`config.mk`:
```
export PLATFORM = ihp-sg13g2
export DESIGN_NAME = rise_fall_delay_meter
export DESIGN_NICKNAME = d
export VERILOG_FILES = /design/src/rtl/rise_fall_delay_meter.sv
export SDC_FILE = /design/constraint.sdc
export NUM_CORES = 1
export LEC_CHECK = 0
export BUFFER_PORTS_ARGS = -buffer_cell sg13g2_buf_2
export CELL_PAD_IN_SITES_DETAIL_PLACEMENT = 0
export CELL_PAD_IN_SITES_GLOBAL_PLACEMENT = 1
export CORE_UTILIZATION = 49
export CTS_CLUSTER_DIAMETER = 50
export DETAILED_ROUTE_END_ITERATION = 8
export HOLD_SLACK_MARGIN = 0.03
export PLACE_DENSITY = 0.9
export RECOVER_POWER = 25
export SLEW_MARGIN = 20
export SYNTH_ARGS = -nofsm -noshare
export SYNTH_HDL_FRONTEND = slang
export SYNTH_SLANG_ARGS = --single-unit
```
`constraint.sdc`:
```
create_clock -name clk -period 2.2 [get_ports clk]
set_input_delay 0.44 -clock clk [delete_from_list [all_inputs] [get_ports clk]]
set_output_delay 0.44 -clock clk [all_outputs]
set_load 0.01 [all_outputs]
```
`src/rtl/rise_fall_delay_meter.sv`:
```
// Rise/fall propagation-delay meter for a delay-modelled gate stage.
// Both inputs go through identical synchronizers so their latency cancels;
// the FSM counts clock cycles between a stimulus edge and the matching
// response edge and also flags swallowed pulses and missing responses.
//
// state     | meaning
// ----------+--------------------------------------------------------
// IDLE      | waiting for a stimulus edge
// WAIT_RISE | stimulus rose, counting until the response rises
// WAIT_FALL | stimulus fell, counting until the response falls
module rise_fall_delay_meter #(
    parameter int CNT_W       = 8,
    parameter int SYNC_STAGES = 2
) (
    input  logic             clk,
    input  logic             rst_n,
    input  logic             enable,
    input  logic             stim_in,
    input  logic             resp_in,
    output logic [CNT_W-1:0] rise_dly,
    output logic [CNT_W-1:0] fall_dly,
    output logic             rise_vld,
    output logic             fall_vld,
    output logic             timeout,
    output logic             swallowed,
    output logic             busy
);

    typedef enum logic [1:0] {
        IDLE      = 2'd0,
        WAIT_RISE = 2'd1,
        WAIT_FALL = 2'd2
    } state_t;

    logic [SYNC_STAGES-1:0] stim_sync_q;
    logic [SYNC_STAGES-1:0] resp_sync_q;
    logic                   stim_prev_q;
    logic                   resp_prev_q;

    state_t                 state_q;
    logic [CNT_W-1:0]       cnt_q;
    logic [CNT_W-1:0]       rise_dly_q;
    logic [CNT_W-1:0]       fall_dly_q;
    logic                   rise_vld_q;
    logic                   fall_vld_q;
    logic                   timeout_q;
    logic                   swallowed_q;

    logic stim_s, resp_s;
    logic stim_rise, stim_fall, resp_rise, resp_fall;

    // Synchronizers plus one history flop per input; they run regardless of enable.
    always_ff @(posedge clk or negedge rst_n) begin
        if (!rst_n) begin
            stim_sync_q <= '0;
            resp_sync_q <= '0;
            stim_prev_q <= 1'b0;
            resp_prev_q <= 1'b0;
        end else begin
            stim_sync_q <= {stim_sync_q[SYNC_STAGES-2:0], stim_in};
            resp_sync_q <= {resp_sync_q[SYNC_STAGES-2:0], resp_in};
            stim_prev_q <= stim_s;
            resp_prev_q <= resp_s;
        end
    end

    assign stim_s    = stim_sync_q[SYNC_STAGES-1];
    assign resp_s    = resp_sync_q[SYNC_STAGES-1];
    assign stim_rise =  stim_s & ~stim_prev_q;
    assign stim_fall = ~stim_s &  stim_prev_q;
    assign resp_rise =  resp_s & ~resp_prev_q;
    assign resp_fall = ~resp_s &  resp_prev_q;

    // Measurement FSM with registered results and one-cycle strobes.
    always_ff @(posedge clk or negedge rst_n) begin
        if (!rst_n) begin
            state_q     <= IDLE;
            cnt_q       <= '0;
            rise_dly_q  <= '0;
            fall_dly_q  <= '0;
            rise_vld_q  <= 1'b0;
            fall_vld_q  <= 1'b0;
            timeout_q   <= 1'b0;
            swallowed_q <= 1'b0;
        end else begin
            rise_vld_q  <= 1'b0;
            fall_vld_q  <= 1'b0;
            timeout_q   <= 1'b0;
            swallowed_q <= 1'b0;
            if (!enable) begin
                state_q <= IDLE;
            end else begin
                case (state_q)
                    IDLE: begin
                        if (stim_rise) begin
                            if (resp_rise) begin
                                rise_dly_q <= '0;
                                rise_vld_q <= 1'b1;
                            end else begin
                                state_q <= WAIT_RISE;
                                cnt_q   <= CNT_W'(1);
                            end
                        end else if (stim_fall) begin
                            if (resp_fall) begin
                                fall_dly_q <= '0;
                                fall_vld_q <= 1'b1;
                            end else begin
                                state_q <= WAIT_FALL;
                                cnt_q   <= CNT_W'(1);
                            end
                        end
                    end
                    WAIT_RISE: begin
                        if (resp_rise) begin
                            rise_dly_q <= cnt_q;
                            rise_vld_q <= 1'b1;
                            state_q    <= IDLE;
                        end else if (stim_fall) begin
                            swallowed_q <= 1'b1;
                            state_q     <= IDLE;
                        end else if (cnt_q == '1) begin
                            timeout_q <= 1'b1;
                            state_q   <= IDLE;
                        end else begin
                            cnt_q <= cnt_q + CNT_W'(1);
                        end
                    end
                    WAIT_FALL: begin
                        if (resp_fall) begin
                            fall_dly_q <= cnt_q;
                            fall_vld_q <= 1'b1;
                            state_q    <= IDLE;
                        end else if (stim_rise) begin
                            swallowed_q <= 1'b1;
                            state_q     <= IDLE;
                        end else if (cnt_q == '1) begin
                            timeout_q <= 1'b1;
                            state_q   <= IDLE;
                        end else begin
                            cnt_q <= cnt_q + CNT_W'(1);
                        end
                    end
                    default: state_q <= IDLE;
                endcase
            end
        end
    end

    assign rise_dly  = rise_dly_q;
    assign fall_dly  = fall_dly_q;
    assign rise_vld  = rise_vld_q;
    assign fall_vld  = fall_vld_q;
    assign timeout   = timeout_q;
    assign swallowed = swallowed_q;
    assign busy      = (state_q != IDLE);

endmodule

```
`ihp-sg13g2_excerpts/config.mk`:
```
# Excerpt of ihp-sg13g2/config.mk
# A value set with ?= is a default, which the design's own settings replace.
export DONT_USE_CELLS += \
sg13g2_lgcp_1 \
sg13g2_sighold \
sg13g2_slgcp_1 \
sg13g2_dfrbp_2
export MIN_ROUTING_LAYER    ?= Metal2
export MAX_ROUTING_LAYER    ?= Metal5
```
`ihp-sg13g2_excerpts/tech.lef`:
```
# Excerpt of ihp-sg13g2/lef/sg13g2_tech.lef
LAYER Metal1
  TYPE ROUTING ;
  DIRECTION HORIZONTAL ;
  PITCH 0.42 ;
  WIDTH 0.16 ;
END Metal1
LAYER Metal2
  TYPE ROUTING ;
  DIRECTION VERTICAL ;
  PITCH 0.48 ;
  WIDTH 0.20 ;
END Metal2
LAYER Metal3
  TYPE ROUTING ;
  DIRECTION HORIZONTAL ;
  PITCH 0.42 ;
  WIDTH 0.20 ;
END Metal3
LAYER Metal4
  TYPE ROUTING ;
  DIRECTION VERTICAL ;
  PITCH 0.48 ;
  WIDTH 0.20 ;
END Metal4
LAYER Metal5
  TYPE ROUTING ;
  DIRECTION HORIZONTAL ;
  PITCH 0.42 ;
  WIDTH 0.20 ;
END Metal5
# Excerpt of ihp-sg13g2/lef/sg13g2_stdcell.lef
SITE CoreSite
  CLASS CORE ;
  SIZE 0.48 BY 3.78 ;
END CoreSite
```
`ihp-sg13g2_excerpts/setRC.tcl`:
```
# Excerpt of ihp-sg13g2/setRC.tcl
# kohm/um and pF/um, for estimates until the routed wires are extracted.
set_layer_rc -layer Metal2 -resistance 2.53519E-03 -capacitance 1.69121E-04
set_layer_rc -layer Metal3 -resistance 1.54329E-03 -capacitance 1.82832E-04
set_layer_rc -layer Metal4 -resistance 6.31424E-04 -capacitance 1.66454E-04
set_layer_rc -layer Metal5 -resistance 6.84051E-04 -capacitance 8.57431E-05
set_wire_rc -signal -resistance 2.07259E-03 -capacitance 1.73072E-04
set_wire_rc -clock -resistance 2.48603E-03 -capacitance 1.44812E-04
```
`ihp-sg13g2_excerpts/cells.lib`:
```
/* An excerpt, not the whole library; the values are those that the flow read. It holds, for a
   selection of cell families, the type with the most total area after synthesis. It also covers
   part of the worst setup path after synthesis. Delay tables are given for some arcs of that path.
   Of an arc's conditions, only those that set its delay on the path are kept. Further tables are
   examples, with their first few index points only. Everything else is left out. */
/* ihp-sg13g2/lib/sg13g2_stdcell_typ_1p20V_25C.lib */
library (sg13g2_stdcell_typ_1p20V_25C) {
  delay_model : table_lookup;
  capacitive_load_unit (1,pf);
  leakage_power_unit : "1pW";
  time_unit : "1ns";
  voltage_unit : "1V";
  nom_temperature : 25;
  nom_voltage : 1.2;
  operating_conditions (sg13g2_stdcell_typ_1p20V_25C) {
    process : 1;
    temperature : 25;
    voltage : 1.2;
  }
  lu_table_template (TIMING_DELAY_7x7ds1) {
    variable_1 : input_net_transition;
    variable_2 : total_output_net_capacitance;
  }
  power_lut_template (passive_POWER_7x1ds1) {
    variable_1 : input_transition_time;
  }
  cell (sg13g2_buf_2) {
    area : 9.072;
    pin (X) {
      direction : "output";
      function : "A";
      timing () {
        related_pin : "A";
        timing_sense : positive_unate;
        timing_type : combinational;
        cell_rise (TIMING_DELAY_7x7ds1) {
          index_1 ("0.0186, 0.0966, 0.174, 0.3294, 0.6408, 1.263, 2.5074");
          index_2 ("0.001, 0.0468, 0.078, 0.1296, 0.216, 0.36, 0.6");
          values ( \
            "0.0560683, 0.126202, 0.169967, 0.241918, 0.362315, 0.562233, 0.895548", \
            "0.0935084, 0.164723, 0.20844, 0.280341, 0.400506, 0.601202, 0.934418", \
            "0.117733, 0.190429, 0.234213, 0.306203, 0.42641, 0.626761, 0.960431", \
            "0.152792, 0.229717, 0.272788, 0.344359, 0.46425, 0.664215, 0.997503", \
            "0.200937, 0.287749, 0.330368, 0.401223, 0.520785, 0.719891, 1.05289", \
            "0.26609, 0.368462, 0.411913, 0.48229, 0.601108, 0.800279, 1.13212", \
            "0.354724, 0.48041, 0.528316, 0.600564, 0.719995, 0.917843, 1.24889" \
          );
        }
      }
    }
    pin (A) {
      direction : "input";
      capacitance : 0.00261926;
    }
  }
  cell (sg13g2_dfrbpq_1) {
    area : 48.9888;
    cell_leakage_power : 510.516;
    pin (Q) {
      direction : "output";
      function : "IQ";
    }
    pin (CLK) {
      direction : "input";
      capacitance : 0.00276968;
      internal_power () {
        rise_power (passive_POWER_7x1ds1) {
          index_1 ("0.0186, 0.0966");
          values ( \
            "0.0110468, 0.0106605" \
          );
        }
      }
    }
    pin (D) {
      direction : "input";
      capacitance : 0.00141962;
    }
    pin (RESET_B) {
      direction : "input";
      capacitance : 0.00508666;
    }
    ff (IQ,IQN) {
      clear : "RESET_B'";
      clocked_on : "CLK";
      next_state : "D";
    }
  }
  cell (sg13g2_inv_1) {
    area : 5.4432;
    cell_leakage_power : 63.0032;
    pin (Y) {
      direction : "output";
      function : "!(A)";
    }
    pin (A) {
      direction : "input";
      capacitance : 0.00286745;
    }
  }
  cell (sg13g2_nand3_1) {
    area : 9.072;
    cell_leakage_power : 87.1848;
    pin (Y) {
      direction : "output";
      function : "!(A*B*C)";
    }
    pin (A) {
      direction : "input";
      capacitance : 0.00287977;
    }
    pin (B) {
      direction : "input";
      capacitance : 0.00300949;
    }
    pin (C) {
      direction : "input";
      capacitance : 0.00297917;
    }
  }
  cell (sg13g2_nor2_1) {
    area : 7.2576;
    cell_leakage_power : 82.9235;
    pin (Y) {
      direction : "output";
      function : "!(A+B)";
    }
    pin (A) {
      direction : "input";
      capacitance : 0.00304068;
    }
    pin (B) {
      direction : "input";
      capacitance : 0.00291906;
    }
  }
  cell (sg13g2_nor4_2) {
    area : 21.7728;
    pin (Y) {
      direction : "output";
      function : "!(A+B+C+D)";
      timing () {
        related_pin : "B";
        timing_sense : negative_unate;
        timing_type : combinational;
        cell_rise (TIMING_DELAY_7x7ds1) {
          index_1 ("0.0186, 0.0966, 0.174, 0.3294, 0.6408, 1.263, 2.5074");
          index_2 ("0.001, 0.0468, 0.078, 0.1296, 0.216, 0.36, 0.6");
          values ( \
            "0.106402, 0.381209, 0.565723, 0.870422, 1.38039, 2.23012, 3.64633", \
            "0.131772, 0.407908, 0.592791, 0.898184, 1.40872, 2.25888, 3.6756", \
            "0.148284, 0.429142, 0.614416, 0.91995, 1.43094, 2.28123, 3.69725", \
            "0.171035, 0.469407, 0.655678, 0.961455, 1.47611, 2.32276, 3.73989", \
            "0.198486, 0.541047, 0.735455, 1.04524, 1.55715, 2.40812, 3.82583", \
            "0.229612, 0.652975, 0.869757, 1.19948, 1.724, 2.5772, 3.99471", \
            "0.283305, 0.82364, 1.08197, 1.45514, 2.02385, 2.90841, 4.33699" \
          );
        }
      }
    }
    pin (A) {
      direction : "input";
      capacitance : 0.00575888;
    }
    pin (B) {
      direction : "input";
      capacitance : 0.00571716;
    }
    pin (C) {
      direction : "input";
      capacitance : 0.00567206;
    }
    pin (D) {
      direction : "input";
      capacitance : 0.00553397;
    }
  }
  cell (sg13g2_o21ai_1) {
    area : 9.072;
    cell_leakage_power : 126.64;
    pin (Y) {
      direction : "output";
      function : "!((A1+A2)*B1)";
      timing () {
        related_pin : "B1";
        timing_sense : negative_unate;
        timing_type : combinational;
        when : "(!A1 * A2)";
        cell_rise (TIMING_DELAY_7x7ds1) {
          index_1 ("0.0186, 0.0966, 0.174, 0.3294, 0.6408, 1.263, 2.5074");
          index_2 ("0.001, 0.0234, 0.039, 0.0648, 0.108, 0.18, 0.3");
          values ( \
            "0.0262113, 0.103863, 0.156151, 0.242507, 0.386914, 0.627693, 1.0289", \
            "0.049992, 0.147256, 0.200681, 0.287231, 0.43188, 0.672791, 1.0747", \
            "0.0625123, 0.18345, 0.241251, 0.329751, 0.474512, 0.715363, 1.11694", \
            "0.0802571, 0.241576, 0.311932, 0.411152, 0.56194, 0.803997, 1.20556", \
            "0.103777, 0.328262, 0.421662, 0.547293, 0.722422, 0.979961, 1.38616", \
            "0.13537, 0.446501, 0.576663, 0.744918, 0.972709, 1.28196, 1.72688", \
            "0.176977, 0.604649, 0.788552, 1.02673, 1.33513, 1.7471, 2.29607" \
          );
        }
      }
    }
    pin (A1) {
      direction : "input";
      capacitance : 0.00337155;
    }
    pin (A2) {
      direction : "input";
      capacitance : 0.0033406;
    }
    pin (B1) {
      direction : "input";
      capacitance : 0.00320963;
    }
  }
}
```
-- Word level (Yosys, flattened, before mapping)
Index checks and enable logic that the tools add are counted.
Widths: inputs -> output; s select.
- flip-flop bits (word level): 36
- bits of input ports: 5
- output and inout port bits: 21
- logic and storage cells: 102
- $add $sub $neg: 1
- equal/unequal tests: 20
- mux-type cells: 52
- bitwise operators: 8
- reductions and logical operators: 9
- operator list (operator ; number):
    $mux 8 ; 16
    $pmux 8 s2 ; 2
    $pmux 8 s3 ; 1
    $ne 2x2->1 const B ; 11
    $mux 2 ; 10
    $mux 1 ; 18
    $ne 4x4->1 const B ; 3
    $ne 3x3->1 const B ; 3
    $reduce_and 9->1 ; 1
    $add 8x1->8 const B ; 1
    $eq 8x8->1 const B ; 1
    $pmux 1 s2 ; 4
    $pmux 2 s3 ; 1
    $reduce_and 6->1 ; 1
    $reduce_bool 2->1 ; 3
    $reduce_and 5->1 ; 1
    $and 1x1->1 ; 4
    $not 1->1 ; 4
    $reduce_and 3->1 ; 1
    $reduce_bool 3->1 ; 1
    $eq 2x1->1 const B ; 1
    $eq 2x2->1 const B ; 1
    $logic_not 2->1 ; 1

-- Depth between registers and ports, before layout
- word-level depth: 7
- gate-level depth with buffers: 7
- gate-level depth less buffers: 5

-- Worst setup path before layout
OpenSTA, ideal clock, no wires.
- path type: input to register
- start: input enable
- end: register fall_dly_q[7] (netlist: fall_dly[7])
- setup time: 0.128 ns
- arrival: 1.089 ns
- required time: 2.072 ns
- setup slack: 0.983 ns
- cell stages on the path: 5
- buffers on the path: 1
- path through: inv_1 > nor4_2 > buf_2 > nand3_1 > o21ai_1
- cells in the longest elaborated chain, start to end: 1
- RTL lines (element ; line ; text):
    start: declaration ; 17 ; input logic enable,
    $reduce_and 6->1 (no line) ; - ;
    end signal: assignment ; 130 ; fall_dly_q <= cnt_q;
    end: declaration ; 43 ; logic [CNT_W-1:0] fall_dly_q;
No other way between the ends.
A chain may end at the register's enable or synchronous reset.

-- Worst setup path after layout
- start: register state_q[0]
- end: register cnt_q[2]
- cells in the longest elaborated chain, start to end: 3
- elaborated cells on any way between the ends: 13
- classes of those cells: eq/ne (9); mux (1); reduce/logical (3)
- RTL lines (element ; line ; text):
    start: declaration ; 40 ; state_t state_q;
    start signal: assignment ; 77 ; state_q <= IDLE;
    start signal: assignment ; 91 ; state_q <= IDLE;
    start signal: assignment ; 100 ; state_q <= WAIT_RISE;
    $eq 2x2->1 (tied with other cells) ; 93 ; case (state_q)
    $ne 2x2->1 (no line) (tied with other cells) ; - ;
    $reduce_and 9->1 (no line) ; - ;
    end signal: assignment ; 125 ; cnt_q <= cnt_q + CNT_W'(1);
    end signal: assignment ; 140 ; cnt_q <= cnt_q + CNT_W'(1);
    end: declaration ; 41 ; logic [CNT_W-1:0] cnt_q;
Parallel ways exist; a longest one is shown, timed or not.

-- The excerpt's cells in the synthesized netlist
- instances and area (library cell ; number ; total area (µm²)):
    dfrbpq_1 ; 36 ; 1763.6
    nand3_1 ; 22 ; 199.6
    o21ai_1 ; 19 ; 172.4
    inv_1 ; 24 ; 130.6
    nor2_1 ; 13 ; 94.3
    nor4_2 ; 2 ; 43.5
    buf_2 ; 3 ; 27.2
    other types (23) ; 51 ; 596.9
    total ; 170 ; 3028.2

-- Slew, load and delay along the worst setup path after synthesis
OpenSTA, ideal clock, no wires.
- path type: input to register
- input arrival: 0.4400 ns
- arcs (library cell ; arc ; edges ; input slew (ns) ; fanout ; load capacitance (pF) ; arc delay (ns) ; output arrival (ns)):
    inv_1 ; A -> Y ; rise -> fall ; 0.0000 ; 6 ; 0.0232 ; 0.0608 ; 0.5008
    nor4_2 ; B -> Y ; fall -> rise ; 0.0712 ; 8 ; 0.0245 ; 0.2648 ; 0.7656
    buf_2 ; A -> X ; rise -> rise ; 0.2670 ; 10 ; 0.0327 ; 0.1908 ; 0.9564
    nand3_1 ; B -> Y ; rise -> fall ; 0.0824 ; 1 ; 0.0031 ; 0.0880 ; 1.0445
    o21ai_1 ; B1 -> Y ; fall -> rise ; 0.0734 ; 1 ; 0.0014 ; 0.0446 ; 1.0890
- arrival: 1.0890 ns
- required time: 2.0722 ns
- setup slack: 0.9832 ns

==> results_dict.tcl <==
set metrics [dict create \
    cts.sinks 36 \
    grt_max_degree 9 \
    hold_ws_ns 0.197 \
    worst-r2r-cell-count 6 \
    rrSetupSlack_ns 0.67 \
    synth_top_area_share_pct 58.2 \
    synth_area_mm2 0.00303 \
    post_dp_cell_area_mm2 0.00325 \
    finalHoldViolCount 0 \
    power_frac_seq_pct 69.2 \
    synth_xor_area_share_pct 0 \
    muxShareOfSynthArea_pct 1.20 \
    top_usage_layer "Metal2" \
    syn_nets 175 \
    post_synth.cell_area_avg_um2 17.8 \
    rsz0062_at_grt "false" \
    vdd_drop_max_v 0.00238 \
    critPathMaxStageDelay_ns 0.32 \
    switchingPower_uw 260 \
    setup_viol 0 \
    htree_num_levels 3 \
    syn_inst 170 \
    crit_buf_inv 2 \
    drt_wl_total_mm 5.12 \
    synth_simple_gate_area_share_pct 22.2 \
    clockBufferDepth 2 \
    maxCapViolCount 0 \
    tns_ns 0 \
    p_leak_uw 0.167 \
    antenna_found_initial 0 \
    synth_ff_type "dfrbpq_1" \
    ys_seq_elements 36 \
    cts-resized-gates 0 \
    gr-total-overflow 0 \
    diodes 0 \
    die_w_um 114 \
    ant_nets 0 \
    num-nets-final 219 \
    via_per_inst 6.18 \
    power.density_mw_per_mm2 424 \
    cts_buffers 9 \
    final_core_util_pct 57.4 \
    yosysMostFrequentCell "dfrbpq_1" \
    timing.rr.end "cnt_q[2]" \
    clkPwrFrac_pct 21.3 \
    gr-usage-metal3_pct 9.71 \
    layout-drive-gt1-share_pct 17.6 \
    die_y_um 114 \
    grt_pass1_vias 1351 \
    gr-usage-metal4_pct 0 \
    hpwl_mm 3.87 \
    min_path_type "reg -> reg" \
    start_kind "register" \
    rows 20 \
    cp-startpoint "state_q[0]" \
    combPwrFrac_pct 9.5 \
    die_area_mm2 0.0129 \
    finalMaxSlewViolations 0 \
    io_buffers 25 \
    area_delta_synth_final_pct 12.2 \
    path_clk_slew_ns 0.04 \
    start_util_pct 51.2 \
    fin_crit_sh_pct 69.3 \
    synth_area_leaders "dfrbpq_1 58%, nand3_1 6.6%, o21ai_1 5.7%" \
    core_mm2 0.00591 \
    seq_area_frac_synth_pct 58.2 \
    drc 0 \
    cp_slowest_cell "a221oi_1" \
    finalInstanceArea_mm2 0.00340 \
    synth_comb_area_leader "simple AND/OR/NAND/NOR gates" \
    drv_fanout 0 \
    cp-end-kind "register" \
    yosysTopAreaCell "dfrbpq_1" \
    crit_fanout 7 \
    cts_setup_buffers 0 \
    status "finished clean" \
    fmax_mhz 656 \
    slew_headroom_pct 84.6 \
    worstPathArrival_ns 1.60 \
    gp_congestion 0.455 \
    clock_skew_ns 0.00674 \
    synth.top_cells.by_count "36 x dfrbpq_1, 24 x inv_1, 22 x nand3_1, 19 x o21ai_1, 13 x nor2_1" \
    grtUsagemetal2_pct 15.6 \
    firstDrtPassIters 4 \
    period_minus_slack_ns 1.53 \
    critPathCapture "cnt_q[2]" \
    critPathKind "reg -> reg" \
    first_iter_violations 153 \
    path_cells "buf_1, or2_1, a221oi_1, buf_1, nand4_1, a221oi_1" \
    p_int_uw 1180 \
    cts_tree "built" \
    crit_required_ns 2.27 \
    r2r_start "state_q[0]" \
    cts_hold_buf 0 \
    critPathTopFamily "compound AO/OA/AOI/OAI gates" \
    synth_cell_types 30 \
    grt_use_total_pct 6.15 \
    power.share.switching_pct 18.1 \
    io_pins 26 \
    tap_cells 0 \
    wl_per_cell_um 23.7 \
    synth_compound_area_share_pct 10.2 \
    cts_root_buf "buf_4" \
    tightest_slew_ns 0.386 \
    dr_total_vias 1334 \
    worstSkewPairLatency_ns 0.23 \
    grt_first_pass_wirelength_mm 8.60 \
    cp.depth 6 \
    fill_cells 345 \
    hold_start "stim_sync_q[0]" \
    yosysWarningCount 1 \
]
[sequential cells by signal, indices dropped and copies added (netlist names)]
signal and count:
cnt_q 8, timeout 1, stim_sync_q 2, fall_vld 1
rise_vld 1, resp_sync_q 2, fall_dly 8, stim_prev_q 1
swallowed 1, state_q 2, resp_prev_q 1, rise_dly 8
[cells in the final DEF, fill, tap and decap left out, drive strengths merged, types with 2 or more instances in the layout]
master	Yosys	final
inv	24	28
nor4	4	4
and2	2	2
nand2b	2	2
nor2	14	14
a21oi	6	6
o21ai	19	19
mux2	2	2
buf	7	49
nand4	6	6
a221oi	4	4
dfrbpq	36	36
nand2	3	3
or2	4	4
nand3	22	22
nor3	4	4
nor2b	5	5
[metrics by stage]
step	power [uW]	instances	setup WS, ns
6_report	1440	216	0.675
5_1_grt	1500	216	0.545
4_1_cts	1450	216	0.689
3_5_place_dp	1140	203	0.701
3_3_place_gp	1140	203	0.757
2_1_floorplan	1080	170	0.983
[area by class of cell]
cell class / instances / area, um2 / area share [%]
timing repair buffer: 40 / 334 / 9.83
multi-input combinational: 103 / 1020 / 29.9
sequential: 36 / 1760 / 51.9
inverter: 24 / 131 / 3.85
clock inverter: 4 / 21.8 / 0.641
clock buffer: 9 / 131 / 3.85
[per-layer routing]
layer	routed length, um	share of wire, %
Metal4	103	2.0
Metal2	2740	54
Metal3	2270	44
Metal5	0	0
[power groups by stage]
stage | clock network (uW) | logic (uW) | registers (uW)
floorplan | 0 | 70.6 | 1010
global placement | 0 | 135 | 1000
detailed placement | 0 | 137 | 1000
CTS | 313 | 140 | 995
global route | 341 | 155 | 1000
finish | 306 | 137 | 995
[cells by family (layout without fill, tap and decap cells)]
kind of cell | after synthesis | in the layout
compound gates | 31 | 31
flops | 36 | 36
simple gates | 70 | 70
mux | 2 | 2
buf+inv | 31 | 77
[how the worst min path moves through the flow]
stage	end	cells past startpoint
floorplan	resp_sync_q[1]	0
global placement	resp_sync_q[1]	0
detailed placement	resp_sync_q[1]	0
CTS	resp_sync_q[1]	0
global route	stim_sync_q[1]	0
finish	stim_sync_q[1]	0
Power figures use the tool's default switching activity.
